--- src/rtl/switch_debouncer_if.sv ---
// Switch conditioning bus: raw switch levels in, clean levels and edge strobes out.
interface switch_debouncer_if #(
    parameter int WIDTH = 6
);
    logic [WIDTH-1:0] raw_in;
    logic [WIDTH-1:0] db_out;
    logic [WIDTH-1:0] rise_pulse;
    logic [WIDTH-1:0] fall_pulse;
    logic             busy;

    modport master (
        output raw_in,
        input  db_out, rise_pulse, fall_pulse, busy
    );

    modport slave (
        input  raw_in,
        output db_out, rise_pulse, fall_pulse, busy
    );
endinterface

--- src/rtl/switch_debouncer.sv ---
// Synchronises and debounces raw slide switches into clean levels with per-bit
// rise/fall strobes; one debounce lane per input bit.
module switch_debouncer_lane #(
    parameter int   DEBOUNCE_CYCLES = 4,
    parameter logic RESET_BIT       = 1'b0
) (
    input  logic clk,
    input  logic rst_n,
    input  logic sync,
    output logic db,
    output logic rise,
    output logic fall,
    output logic pend_next
);
    localparam int CNT_W = $clog2(DEBOUNCE_CYCLES + 1);
    localparam logic [CNT_W-1:0] CNT_LAST = CNT_W'(DEBOUNCE_CYCLES - 1);

    // Counter value is the lane state: zero is STABLE, nonzero is QUALIFY.
    logic [CNT_W-1:0] cnt;
    logic             mismatch;
    logic             accept;

    assign mismatch  = (sync != db);
    assign accept    = mismatch && (cnt == CNT_LAST);
    assign pend_next = mismatch && !accept;

    always_ff @(posedge clk or negedge rst_n) begin
        if (!rst_n) begin
            cnt  <= '0;
            db   <= RESET_BIT;
            rise <= 1'b0;
            fall <= 1'b0;
        end else begin
            rise <= 1'b0;
            fall <= 1'b0;
            if (!mismatch) begin
                cnt <= '0;
            end else if (accept) begin
                cnt  <= '0;
                db   <= sync;
                rise <= sync;
                fall <= ~sync;
            end else begin
                cnt <= cnt + CNT_W'(1);
            end
        end
    end
endmodule

module switch_debouncer #(
    parameter int               WIDTH           = 6,
    parameter int               DEBOUNCE_CYCLES = 4,
    parameter logic [WIDTH-1:0] RESET_VAL       = '0
) (
    input  logic                clk,
    input  logic                rst_n,
    switch_debouncer_if.slave   bus
);
    logic [WIDTH-1:0] sync1;
    logic [WIDTH-1:0] sync2;
    logic [WIDTH-1:0] lane_db;
    logic [WIDTH-1:0] lane_rise;
    logic [WIDTH-1:0] lane_fall;
    logic [WIDTH-1:0] lane_pend;
    logic             busy;

    // Plain two-flop chain: raw_in is asynchronous to clk.
    always_ff @(posedge clk or negedge rst_n) begin
        if (!rst_n) begin
            sync1 <= RESET_VAL;
            sync2 <= RESET_VAL;
        end else begin
            sync1 <= bus.raw_in;
            sync2 <= sync1;
        end
    end

    genvar i;
    generate
        for (i = 0; i < WIDTH; i++) begin : g_lane
            switch_debouncer_lane #(
                .DEBOUNCE_CYCLES (DEBOUNCE_CYCLES),
                .RESET_BIT       (RESET_VAL[i])
            ) u_lane (
                .clk       (clk),
                .rst_n     (rst_n),
                .sync      (sync2[i]),
                .db        (lane_db[i]),
                .rise      (lane_rise[i]),
                .fall      (lane_fall[i]),
                .pend_next (lane_pend[i])
            );
        end
    endgenerate

    // busy tracks the counters' next value so it is a flop aligned with cnt.
    always_ff @(posedge clk or negedge rst_n) begin
        if (!rst_n) busy <= 1'b0;
        else        busy <= |lane_pend;
    end

    assign bus.db_out     = lane_db;
    assign bus.rise_pulse = lane_rise;
    assign bus.fall_pulse = lane_fall;
    assign bus.busy       = busy;
endmodule

--- src/flat_wrapper.sv ---
// flat-port wrapper written by rule: the top's interface ports become plain ports
module switch_debouncer_flat 
#(
    parameter int               WIDTH           = 6,
    parameter int               DEBOUNCE_CYCLES = 4,
    parameter logic [WIDTH-1:0] RESET_VAL       = '0
)
  (clk, rst_n, bus_raw_in, bus_db_out, bus_rise_pulse, bus_fall_pulse, bus_busy);
  switch_debouncer_if #(.WIDTH(WIDTH)) bus_i ();
  input  logic clk;
  input  logic rst_n;
  input wire logic [$bits(bus_i.raw_in)-1:0] bus_raw_in;
  output wire logic [$bits(bus_i.db_out)-1:0] bus_db_out;
  output wire logic [$bits(bus_i.rise_pulse)-1:0] bus_rise_pulse;
  output wire logic [$bits(bus_i.fall_pulse)-1:0] bus_fall_pulse;
  output wire logic [$bits(bus_i.busy)-1:0] bus_busy;
  assign bus_i.raw_in = bus_raw_in;
  assign bus_db_out = bus_i.db_out;
  assign bus_rise_pulse = bus_i.rise_pulse;
  assign bus_fall_pulse = bus_i.fall_pulse;
  assign bus_busy = bus_i.busy;
  switch_debouncer #(.WIDTH(WIDTH), .DEBOUNCE_CYCLES(DEBOUNCE_CYCLES), .RESET_VAL(RESET_VAL)) u_core (.clk(clk), .rst_n(rst_n), .bus(bus_i));
endmodule
--- config.mk ---
export PLATFORM = ihp-sg13g2
export DESIGN_NAME = switch_debouncer_flat
export DESIGN_NICKNAME = d
export VERILOG_FILES = /design/src/rtl/switch_debouncer_if.sv /design/src/rtl/switch_debouncer.sv /design/src/flat_wrapper.sv
export SDC_FILE = /design/constraint.sdc
export NUM_CORES = 1
export LEC_CHECK = 0
export BUFFER_PORTS_ARGS = -buffer_cell sg13g2_buf_2
export CORE_MARGIN = 30
export CORE_UTILIZATION = 50
export CTS_BUF_LIST = sg13g2_buf_8 sg13g2_buf_16
export DETAILED_ROUTE_END_ITERATION = 8
export PLACE_DENSITY = 0.84
export SLEW_MARGIN = 20
export SYNTH_ARGS = -nofsm -noshare
export SYNTH_HDL_FRONTEND = slang
export SYNTH_HIERARCHICAL = 1
export SYNTH_SLANG_ARGS = --single-unit
export TNS_END_PERCENT = 100
--- constraint.sdc ---
create_clock -name clk -period 2.1 [get_ports clk]
set_input_delay 0.105 -clock clk [delete_from_list [all_inputs] [get_ports clk]]
set_output_delay 0.105 -clock clk [all_outputs]
set_load 0.02 [all_outputs]
# Word level (Yosys, flattened, before mapping)
# Cells that the tools add are included.
# word_totals
out_inout_bits	19
input_bits	8
regBits	49
wordCells	112
# classes
n_reduce_logical	25
addsub	6
bitwise_logic	6
eq_ne	12
muxes	36
# op_table
cell	n
$mux W3	12
$mux W1	24
$add A3 B1 Y3 const B	6
$eq A3 B2 Y1 const B	6
$logic_and A1 B1 Y1	12
$reduce_and A2 Y1	6
$logic_not A1 Y1	6
$ne A1 B1 Y1	6
$not A1 Y1	6
$reduce_or A6 Y1	1

# Depth between registers and ports, before layout
# Gate-level depths: netlist of run 1.
# depth
word_depth	5
mapped_depth	4
ltp_nobuf	4

# Hierarchy
# The synthesis of run 1 kept the hierarchy.
# modules_own_cells
mod	seq_area_each_um2	area_per_inst_um2	n_inst	cells_each
switch_debouncer_lane	293.9	440.9	6	20
switch_debouncer	636.9	673.1	1	16

# Worst setup path after synthesis of run 1
# OpenSTA, ideal clock, no wires.
# synth_timing
kind	register -> register
from	register u_core.g_lane[4].u_lane.db
to	register u_core.busy, in the netlist u_core/bus.busy
t_required_ns	1.979
arrival_time_ns	0.646
path_stages_with_launch	5
path_buffers	0
setup_ns	0.121
synth_period_minus_slack_ns	0.767
setup_slack_ns	1.333
cell_sequence	dfrbpq_1 xor2_1 and2_1 nor4_2 nand2_1
# synth_via
elab_chain_cells	5
# synth_rtl
item	line_no	text
start, declared	switch_debouncer.sv:10	output logic db,
start signal, assigned	switch_debouncer.sv:40	db <= sync;
$ne A1 B1 Y1 (*)	switch_debouncer.sv:23	assign mismatch = (sync != db);
$logic_and A1 B1 Y1	switch_debouncer.sv:24	assign accept = mismatch && (cnt == CNT_LAST);
$logic_not A1 Y1	switch_debouncer.sv:25	assign pend_next = mismatch && !accept;
$logic_and A1 B1 Y1 (*)	switch_debouncer.sv:25	
net u_core.lane_pend[4]	switch_debouncer.sv:64	logic [WIDTH-1:0] lane_pend;
$reduce_or A6 Y1 (*)	switch_debouncer.sv:99	else busy <= |lane_pend;
end signal, assigned	switch_debouncer.sv:99	
end, declared	switch_debouncer.sv:65	logic busy;
# Mark *: on every way through the listed nets, which the timed path passes. The rest lies on a longest branch.
# A chain may end at the register's enable or synchronous reset.

# Worst setup path after layout of run 1
# layout_timing
from	register u_core.g_lane[4].u_lane.cnt[0]
to	register u_core.busy, in the netlist u_core/bus.busy
# layout_via
elab_chain_cells	5
# layout_rtl
item	line_no	text
start, declared	switch_debouncer.sv:19	logic [CNT_W-1:0] cnt;
start signal, assigned	switch_debouncer.sv:44	cnt <= cnt + CNT_W'(1);
$eq A3 B2 Y1	switch_debouncer.sv:24	
$logic_and A1 B1 Y1	switch_debouncer.sv:24	
$logic_not A1 Y1	switch_debouncer.sv:25	
$logic_and A1 B1 Y1	switch_debouncer.sv:25	
net u_core.lane_pend[4]	switch_debouncer.sv:64	
$reduce_or A6 Y1	switch_debouncer.sv:99	
# The timed path passes the listed nets, and every way through them passes these cells.

==> reports/results.txt, run 1 <==
cts hold-fix bufs: 0
register area: 2400 um2
FF+latch count, synth: 49
vias in the first global route: 1122
row cnt: 21
detailed placement HPWL: 3690 um
die width: 141 um
Area Overhead vs Synth: 16.0%
largest net degree at the start of global routing: 9
status: complete, no violations
via count: 1068
Final Critical Period: 0.898 ns
GRT overflow: 0
Post-route DRC: 0
crit path max fanout: 4
WP data required: 2.15 ns
CTS H-tree lvls: 3
Max-slew headroom: 91.2%
crit path kind: reg -> reg
leading area contributor after synthesis: dfrbpq_1
Peak VDD IR: 0.00311 V
# fillers: 326
r2r setup slk: 1.20 ns
Pwr Density: 667 nW/um2
CTS Buffer Depth: 2
hold_sp: bus_raw_in[0]
Post-CTS Setup Bufs: 0
clk_skew: 0.00238 ns
starting density of the core: 51.5%
n_diodes: 0
Hold Path Class: in -> reg
period utilization: 42.7%
TritonCTS buffer count: 9
warnings from Yosys: 10
area of the multi-input gates: 853 um2
endpoints failing hold: 0
Detail Route Antenna Nets: 0
TritonRoute pass-1 iters: 3
Area contributors post-synth: dfrbpq_1 (72%), xnor2_1 (5.2%), mux2_1 (3.3%)
Tapcells: 0
Routability Congestion: 0.513
clock sink count: 49
vias per inst: 5.80
commonest non-fill, non-tap cell in the layout: dfrbpq_1
syn nets: 144
R2R depth: 4
final setup margin: 1.20 ns
nets@finish: 187
Util after Layout: 59.8%
# resized after CTS: 0
Root Buffer: buf_8
Worst Setup Start Kind: flop
# setup viols final: 0
Synth Cell Area: 3320 um2
sequential share of the synthesized area: 72.3%
fraction of layout cells with a size suffix above 1: 19.6%
Avg WL per Cell: 26.5 um
initial antenna violation count: 0
GRT Total Usage: 3.50%
area post-placement: 3600 um2
MaxCap Viol Count: 0
Crit. End Element: flop
Core ar.: 6440 um2
fmax: 1.11 GHz
Metal3 wire len: 1910 um
R2R Path Start: u_core/g_lane[4].u_lane/cnt[0]
Worst-Margin Slew: 0.222 ns
total negative slack: 0 ns
Final Cell Area: 3850 um2
Hold Path End: u_core/sync1[0]
# port buffers: 26
Worst Hold Depth: 1
Setup WS pre-CTS: 1.22 ns
CTS tree: built
DP Cell Count: 168
WP data arrival: 0.95 ns
routed wire length: 4880 um
max-fanout violation count: 0
DRT Metal2 WL: 2930 um
synth unique cells: 12
IO Pins: 27
WL Metal4: 39 um
Reg-to-Reg End: u_core/bus.busy
Leakage: 184 nW
RSZ-0062 raised after global routing: no
first-pass GRT wire length: 7480 um
syn_area_per_cell: 24.4 um2
final instance count without filler cells: 184
most frequent cells in the layout: dfrbpq_1 (49), buf_2 (26), inv_1 (19), nor2_1 (13)
Worst-path clk slew: 0.03 ns
Skew-Pair Late Insertion Delay: 0.17 ns
DIE AREA: 20000 um2
Final Max Slew Viols: 0
1st-iter DRT viols: 49
Syn Inst Count: 136
Die Ht: 141 um
top-area cell type share of the netlist area: 72.3%
## Yosys cell counts (all sizes together)
cell     n
and2     6
nand3b   6
nand2    7
mux2     6
nor4     1
nor3    12
nor2    13
xor2     6
inv     12
and3     6
dfrbpq  49
xnor2   12
## power by group
group	internal (mW)	total, mW	switching (mW)
sequential	1.50	1.62	0.123
clock	0.325	0.546	0.221
combinational	0.195	0.397	0.202
total	2.02	2.57	0.545
## critical path: stages, from the launching register on
cell,delay [ns]
dfrbpq_1,0.22
nand3b_1,0.21
and2_1,0.15
nor4_2,0.13
nand2_1,0.06
## layer usage
layer   up-vias  track usage [%]  part of all wire, %
Metal1      573                -                    -
Metal5        -                0                    0
Metal3        8             5.14                   39
Metal2      487             9.36                   60
Metal4        0                0                 0.80
## flip-flops by register name, indices dropped and copies added, names as in the netlist
name	count
u_core/g_lane.u_lane/fall	6
u_core/sync1	6
u_core/g_lane.u_lane/cnt	18
u_core/g_lane.u_lane/rise	6
u_core/sync2	6
u_core/bus.busy	1
u_core/g_lane.u_lane/db	6
## stage by stage
stage	total power [mW]	hold slack, ns
floorplan	1.88	0.137
global placement	2.00	0.184
detailed placement	2.04	0.185
CTS	2.59	0.00774
global route	2.67	0.00245
finish	2.57	0.0191
## kinds of logic (layout without fill, tap and decap cells)
kind of cell  after synthesis  in the layout  share of synthesized area (%)
buf+inv                    12             60                           1.97
simple gates               51             51                           14.5
flops                      49             49                           72.3
xor+xnor                   18             18                           7.87
mux                         6              6                           3.28
## worst max path at each step
stage / depth (start not counted) / start / slack [ns] / end
4_1_cts: 4 / u_core/g_lane[4].u_lane/cnt[0] / 1.20 / u_core/bus.busy
3_3_place_gp: 3 / rst_n / 1.27 / u_core/g_lane[3].u_lane/cnt[2]
2_1_floorplan: 4 / u_core/g_lane[4].u_lane/db / 1.33 / u_core/bus.busy
5_1_grt: 4 / u_core/g_lane[4].u_lane/cnt[0] / 1.15 / u_core/bus.busy
3_5_place_dp: 3 / rst_n / 1.22 / u_core/g_lane[3].u_lane/cnt[0]
6_report: 4 / u_core/g_lane[4].u_lane/cnt[0] / 1.20 / u_core/bus.busy
## final cells by class
cell class / instances / share of cell area [%]
timing repair buffer: 32 / 7.26
inverter: 12 / 1.70
clock buffer: 9 / 5.52
clock inverter: 7 / 0.990
multi-input combinational: 75 / 22.2
sequential: 49 / 62.4
No activity file was read; power rests on OpenSTA's default activity.
==> run 2, diff against run 1 <==
- clock period: 2.1 -> 0.95 ns (I/O delays scaled with it)
==> run 2 against run 1 <==
  * Routed wire length fell by 0.70%
  * First-iteration DRC count shrank 53%
  * Final area rose by 4.5%
  * Power up 120%
  * Sequential power rose by 120%
  * Highest routed layer unchanged
==> reports/results.txt, run 2 (synthesis gave the netlist of run 1 again) <==
status: complete, no violations
crit path kind: reg -> reg
crit path max fanout: 4
Max-slew headroom: 91.7%
detailed placement HPWL: 3780 um
Routability Congestion: 0.491
IO Pins: 27
most frequent cells in the layout: dfrbpq_1 (49), buf_2 (27), inv_1 (19), nor2_1 (13)
Avg WL per Cell: 24.5 um
Worst-Margin Slew: 0.207 ns
Crit. End Element: flop
vias in the first global route: 1111
Final Critical Period: 0.800 ns
nets@finish: 201
Pwr Density: 1420 nW/um2
MaxCap Viol Count: 0
first-pass GRT wire length: 7290 um
top layer in use: Metal4
clock sink count: 49
row cnt: 21
CTS tree: built
largest net degree at the start of global routing: 9
Hold WS: 0.111 ns
Slowest cell on crit path: dfrbpq_1
WP data required: 1.00 ns
max-fanout violation count: 0
CTS H-tree lvls: 3
DIE AREA: 20000 um2
crit-path cells: nand3b_1, and2_1, nor4_2, nand2_1
n_diodes: 0
GRT Total Usage: 3.39%
1st-iter DRT viols: 23
initial antenna violation count: 0
Skew-Pair Late Insertion Delay: 0.17 ns
RSZ-0062 raised after global routing: no
Worst Setup Start Kind: flop
# resized after CTS: 0
max reg flops: 18
# setup viols final: 0
total power: 5.72 mW
routed wire length: 4850 um
clk_skew: 0.00136 ns
Die Ht: 141 um
Final Max Slew Viols: 0
final setup margin: 0.150 ns
Top reg by flops: u_core/g_lane.u_lane/cnt
# port buffers: 26
Buf/Inv on CP: 0
CTS Buffer Depth: 2
WP data arrival: 0.85 ns
Post-CTS Setup Bufs: 0
commonest non-fill, non-tap cell in the layout: dfrbpq_1
fraction of layout cells with a size suffix above 1: 19.2%
WL Metal4: 9 um
Max stage delay on crit path: 0.21 ns
Core ar.: 6440 um2
fmax: 1.25 GHz
TritonRoute pass-1 iters: 4
DRT Metal2 WL: 2990 um
Hold Path Class: in -> async
final instance count without filler cells: 198
endpoints failing hold: 0
Area Overhead vs Synth: 21.2%
GRT overflow: 0
TritonCTS buffer count: 9
period utilization: 84.2%
die width: 141 um
Root Buffer: buf_8
vias per inst: 5.44
total negative slack: 0 ns
Metal3 wire len: 1850 um
DP Cell Count: 176
Top Family by Delay on Critical Path: simple AND/OR/NAND/NOR gates
Leakage: 180 nW
Tapcells: 0
Peak VDD IR: 0.00680 V
starting density of the core: 51.5%
Setup WS pre-CTS: 0.160 ns
via count: 1077
Post-route DRC: 0
Worst-path clk slew: 0.03 ns
Detail Route Antenna Nets: 0
-- run 2: cell types whose count changed in the layout (fill, tap and decap cells not counted), sizes merged --
cell	before	now
buf	41	49
dlygate4sd3	0	6
-- run 2: per-stage QoR --
step | util [%] | cell area, um2
after global routing | 62.5 | 4020
final | 62.5 | 4020
after detailed placement | 57.1 | 3670
after floorplan | - | 3320
after CTS | 62.5 | 4020
after global placement | 57.1 | 3670
-- run 2: path summary, 6_finish.rpt --
| kind | from | endpoint | slack (ns) | depth (start not counted) |
|---|---|---|---|---|
| min in group clk | u_core/sync1[1] | u_core/sync2[1] | 0.19 | 0 |
| max in group asynchronous | rst_n | u_core/g_lane[1].u_lane/cnt[1] | 0.49 | 3 |
| hold / removal | rst_n | u_core/g_lane[5].u_lane/cnt[2] | 0.11 | 1 |
| setup / recovery | u_core/g_lane[3].u_lane/cnt[0] | u_core/bus.busy | 0.15 | 4 |
| setup reg to reg | u_core/g_lane[3].u_lane/cnt[0] | u_core/bus.busy | 0.15 | 4 |
| hold reg to reg | u_core/sync1[1] | u_core/sync2[1] | 0.19 | 0 |
-- run 2: worst register-to-register path, stage by stage, from the launching register on --
cell and delay (ns):
dfrbpq_1 0.21, nand3b_1 0.18, and2_1 0.14, nor4_2 0.09, nand2_1 0.07
-- run 2: power breakdown --
group | internal, mW | switching [mW]
clock | 0.719 | 0.492
combinational | 0.459 | 0.451
sequential | 3.32 | 0.280
total | 4.49 | 1.22
-- run 2: metal layers --
layer   track usage (%)  up-vias
Metal3             4.75        2
Metal5                0        -
Metal1                -      603
Metal2             9.36      472
Metal4                0        0
-- run 2: what timing repair did --
item / in CTS / in global routing
endpoints found under the setup margin: 0 / 0
endpoints found under the hold margin: 6 / 0
hold buffers: 6 / 0
-- run 2: layout make-up --
cell class,count,area (um2)
clock buffer,9,212
clock inverter,7,38.1
fill,296,2420
inverter,12,65.3
multi-input combinational,75,853
sequential,49,2400
timing repair buffer,46,454
==> run 3, diff against run 2 <==
- ABC_AREA: default -> 1
- clock period: 0.95 -> 0.8 ns (I/O delays scaled with it)
==> run 3 against run 2 <==
  * Clock power is 20% higher
  * Fmax is 7.1% higher
  * Flip-flop and latch count stayed put
  * Sequential share of layout area is 1.0 points lower
  * Non-clock buffer count is 1 higher
  * Critical endpoint unchanged
==> reports/results.txt, run 3 <==
row cnt: 21
Hold Path Class: in -> async
Final Max Slew Viols: 0
MaxCap Viol Count: 0
Die Ht: 142 um
vias per inst: 5.16
most numerous cell in the Yosys netlist: dfrbpq_1
Root Buffer: buf_8
Avg WL per Cell: 20.4 um
max reg flops: 18
area of the multi-input gates: 851 um2
IO Pins: 27
Metal3 wire len: 2100 um
initial antenna violation count: 0
Final Cell Area: 4100 um2
DP Cell Count: 197
clock sink count: 49
syn nets: 169
sequential share of the synthesized area: 71.1%
FF+latch count, synth: 49
Pwr Density: 1620 nW/um2
leading area contributor after synthesis: dfrbpq_1
TritonCTS buffer count: 9
Syn Inst Count: 161
post-synthesis compound-gate area fraction: 0%
starting density of the core: 52.1%
GRT Total Usage: 3.32%
vias in the first global route: 1150
total negative slack: 0 ns
Synth Cell Area: 3370 um2
Worst Setup Start Kind: flop
WL Metal4: 85 um
status: complete, no violations
Area contributors post-synth: dfrbpq_1 (71%), nand2_1 (6.5%), nor2_1 (5.4%)
period utilization: 93.3%
# fillers: 310
# port buffers: 26
largest family of logic cells by synthesized area: simple AND/OR/NAND/NOR gates
largest net degree at the start of global routing: 9
final instance count without filler cells: 224
Core ar.: 6480 um2
CTS tree: built
XOR/XNOR Fraction of Synth Area: 5.16%
main flop type after synthesis: dfrbpq_1
Leakage: 177 nW
Worst-Margin Slew: 0.208 ns
first-pass GRT wire length: 7090 um
crit path max fanout: 5
GRT overflow: 0
Post-route DRC: 0
die width: 142 um
commonest non-fill, non-tap cell in the layout: dfrbpq_1
Buf/Inv on CP: 0
Max-slew headroom: 91.7%
post-synthesis simple-gate area fraction: 19.8%
nets@finish: 227
via count: 1156
Tapcells: 0
fraction of layout cells with a size suffix above 1: 24.1%
Max stage delay on crit path: 0.22 ns
Crit. End Element: flop
Worst-path clk slew: 0.03 ns
n_diodes: 0
max-fanout violation count: 0
Skew-Pair Late Insertion Delay: 0.17 ns
warnings from Yosys: 10
crit-path cells: xnor2_1, nor2_1, nor2_2, nand3_1
# setup viols final: 0
synth unique cells: 10
CTS Buffer Depth: 2
DIE AREA: 20200 um2
register area: 2400 um2
Routability Congestion: 0.492
crit path kind: reg -> reg
Util after Layout: 63.2%
routed wire length: 4580 um
area post-placement: 3700 um2
syn_area_per_cell: 21.0 um2
endpoints failing hold: 0
Final Critical Period: 0.747 ns
DRT Metal2 WL: 2390 um
clk_skew: 0.00281 ns
Area Overhead vs Synth: 21.3%
top layer in use: Metal4
Synth top cells by count: dfrbpq_1 (49), nand2_1 (30), nor2_1 (25)
Detail Route Antenna Nets: 0
multiplexer share of the synthesized area: 0%
WP data arrival: 0.79 ns
CTS H-tree lvls: 3
TritonRoute pass-1 iters: 4
Peak VDD IR: 0.00962 V
Top reg by flops: u_core/g_lane.u_lane/cnt
Slowest cell on crit path: dfrbpq_1
detailed placement HPWL: 3450 um
RSZ-0062 raised after global routing: no
WP data required: 0.85 ns
1st-iter DRT viols: 74
Top Family by Delay on Critical Path: simple AND/OR/NAND/NOR gates
most frequent cells in the layout: dfrbpq_1 (48), nand2_1 (29), buf_2 (27), nor2_1 (24), inv_1 (19)
fmax: 1.34 GHz
top-area cell type share of the netlist area: 71.1%
run 3: final cells by class:
class	instances	area share [%]
Clock buffer	9	5.18
Clock inverter	7	0.930
Inverter	18	3.19
Multi-Input combinational cell	94	20.8
Sequential cell	49	58.7
Timing Repair Buffer	47	11.3
run 3: metal layers:
layer   track usage [%]  up-vias
Metal1                -      657
Metal2             7.95      483
Metal4                0        0
Metal3             5.57       16
Metal5                0        -
run 3: per-stage QoR:
stage	power [mW]	hold WS (ns)	worst slack, ns
after floorplan	4.75	0.0722	0.0808
after global placement	5.09	0.131	0.0566
after detailed placement	5.13	0.132	0.00445
after CTS	6.64	0.110	0.0228
after global routing	6.92	0.110	0.00282
final	6.63	0.114	0.0534
run 3: power breakdown:
group          internal (mW)  switching (mW)
clock network          0.853           0.595
logic                  0.445           0.583
registers               3.91           0.242
run 3: worst register-to-register path, stage by stage (launching register included):
cell and delay, ns:
dfrbpq_1 0.22, xnor2_1 0.16, nor2_1 0.09, nor2_2 0.07, nand3_1 0.08
run 3: final timing paths:
| check | start | end | slack, ns | depth (start not counted) |
|---|---|---|---|---|
| min in group clk | u_core/sync1[2] | u_core/sync2[2] | 0.19 | 0 |
| worst max-delay path | u_core/g_lane[3].u_lane/db | u_core/bus.busy | 0.05 | 4 |
| worst max register to register | u_core/g_lane[3].u_lane/db | u_core/bus.busy | 0.05 | 4 |
| worst min register to register | u_core/sync1[2] | u_core/sync2[2] | 0.19 | 0 |
| max in group asynchronous | rst_n | u_core/g_lane[5].u_lane/fall | 0.41 | 2 |
| worst min-delay path | rst_n | u_core/sync1[5] | 0.11 | 1 |
run 3: what timing repair did:
item	CTS	global route
resized for setup	0	3
pin swaps	1	3
hold buffers	6	0
endpoints found under the hold margin	6	0
setup buffers	1	4
cloned	0	0
endpoints found under the setup margin	1	1
run 3: cells by family (layout without fill, tap and decap cells):
kind of cell              Yosys count  after routing
xor gates and xnor gates           12             12
buffers and inverters              18             81
DFF                                49             49
and+or+nand+nor                    82             82
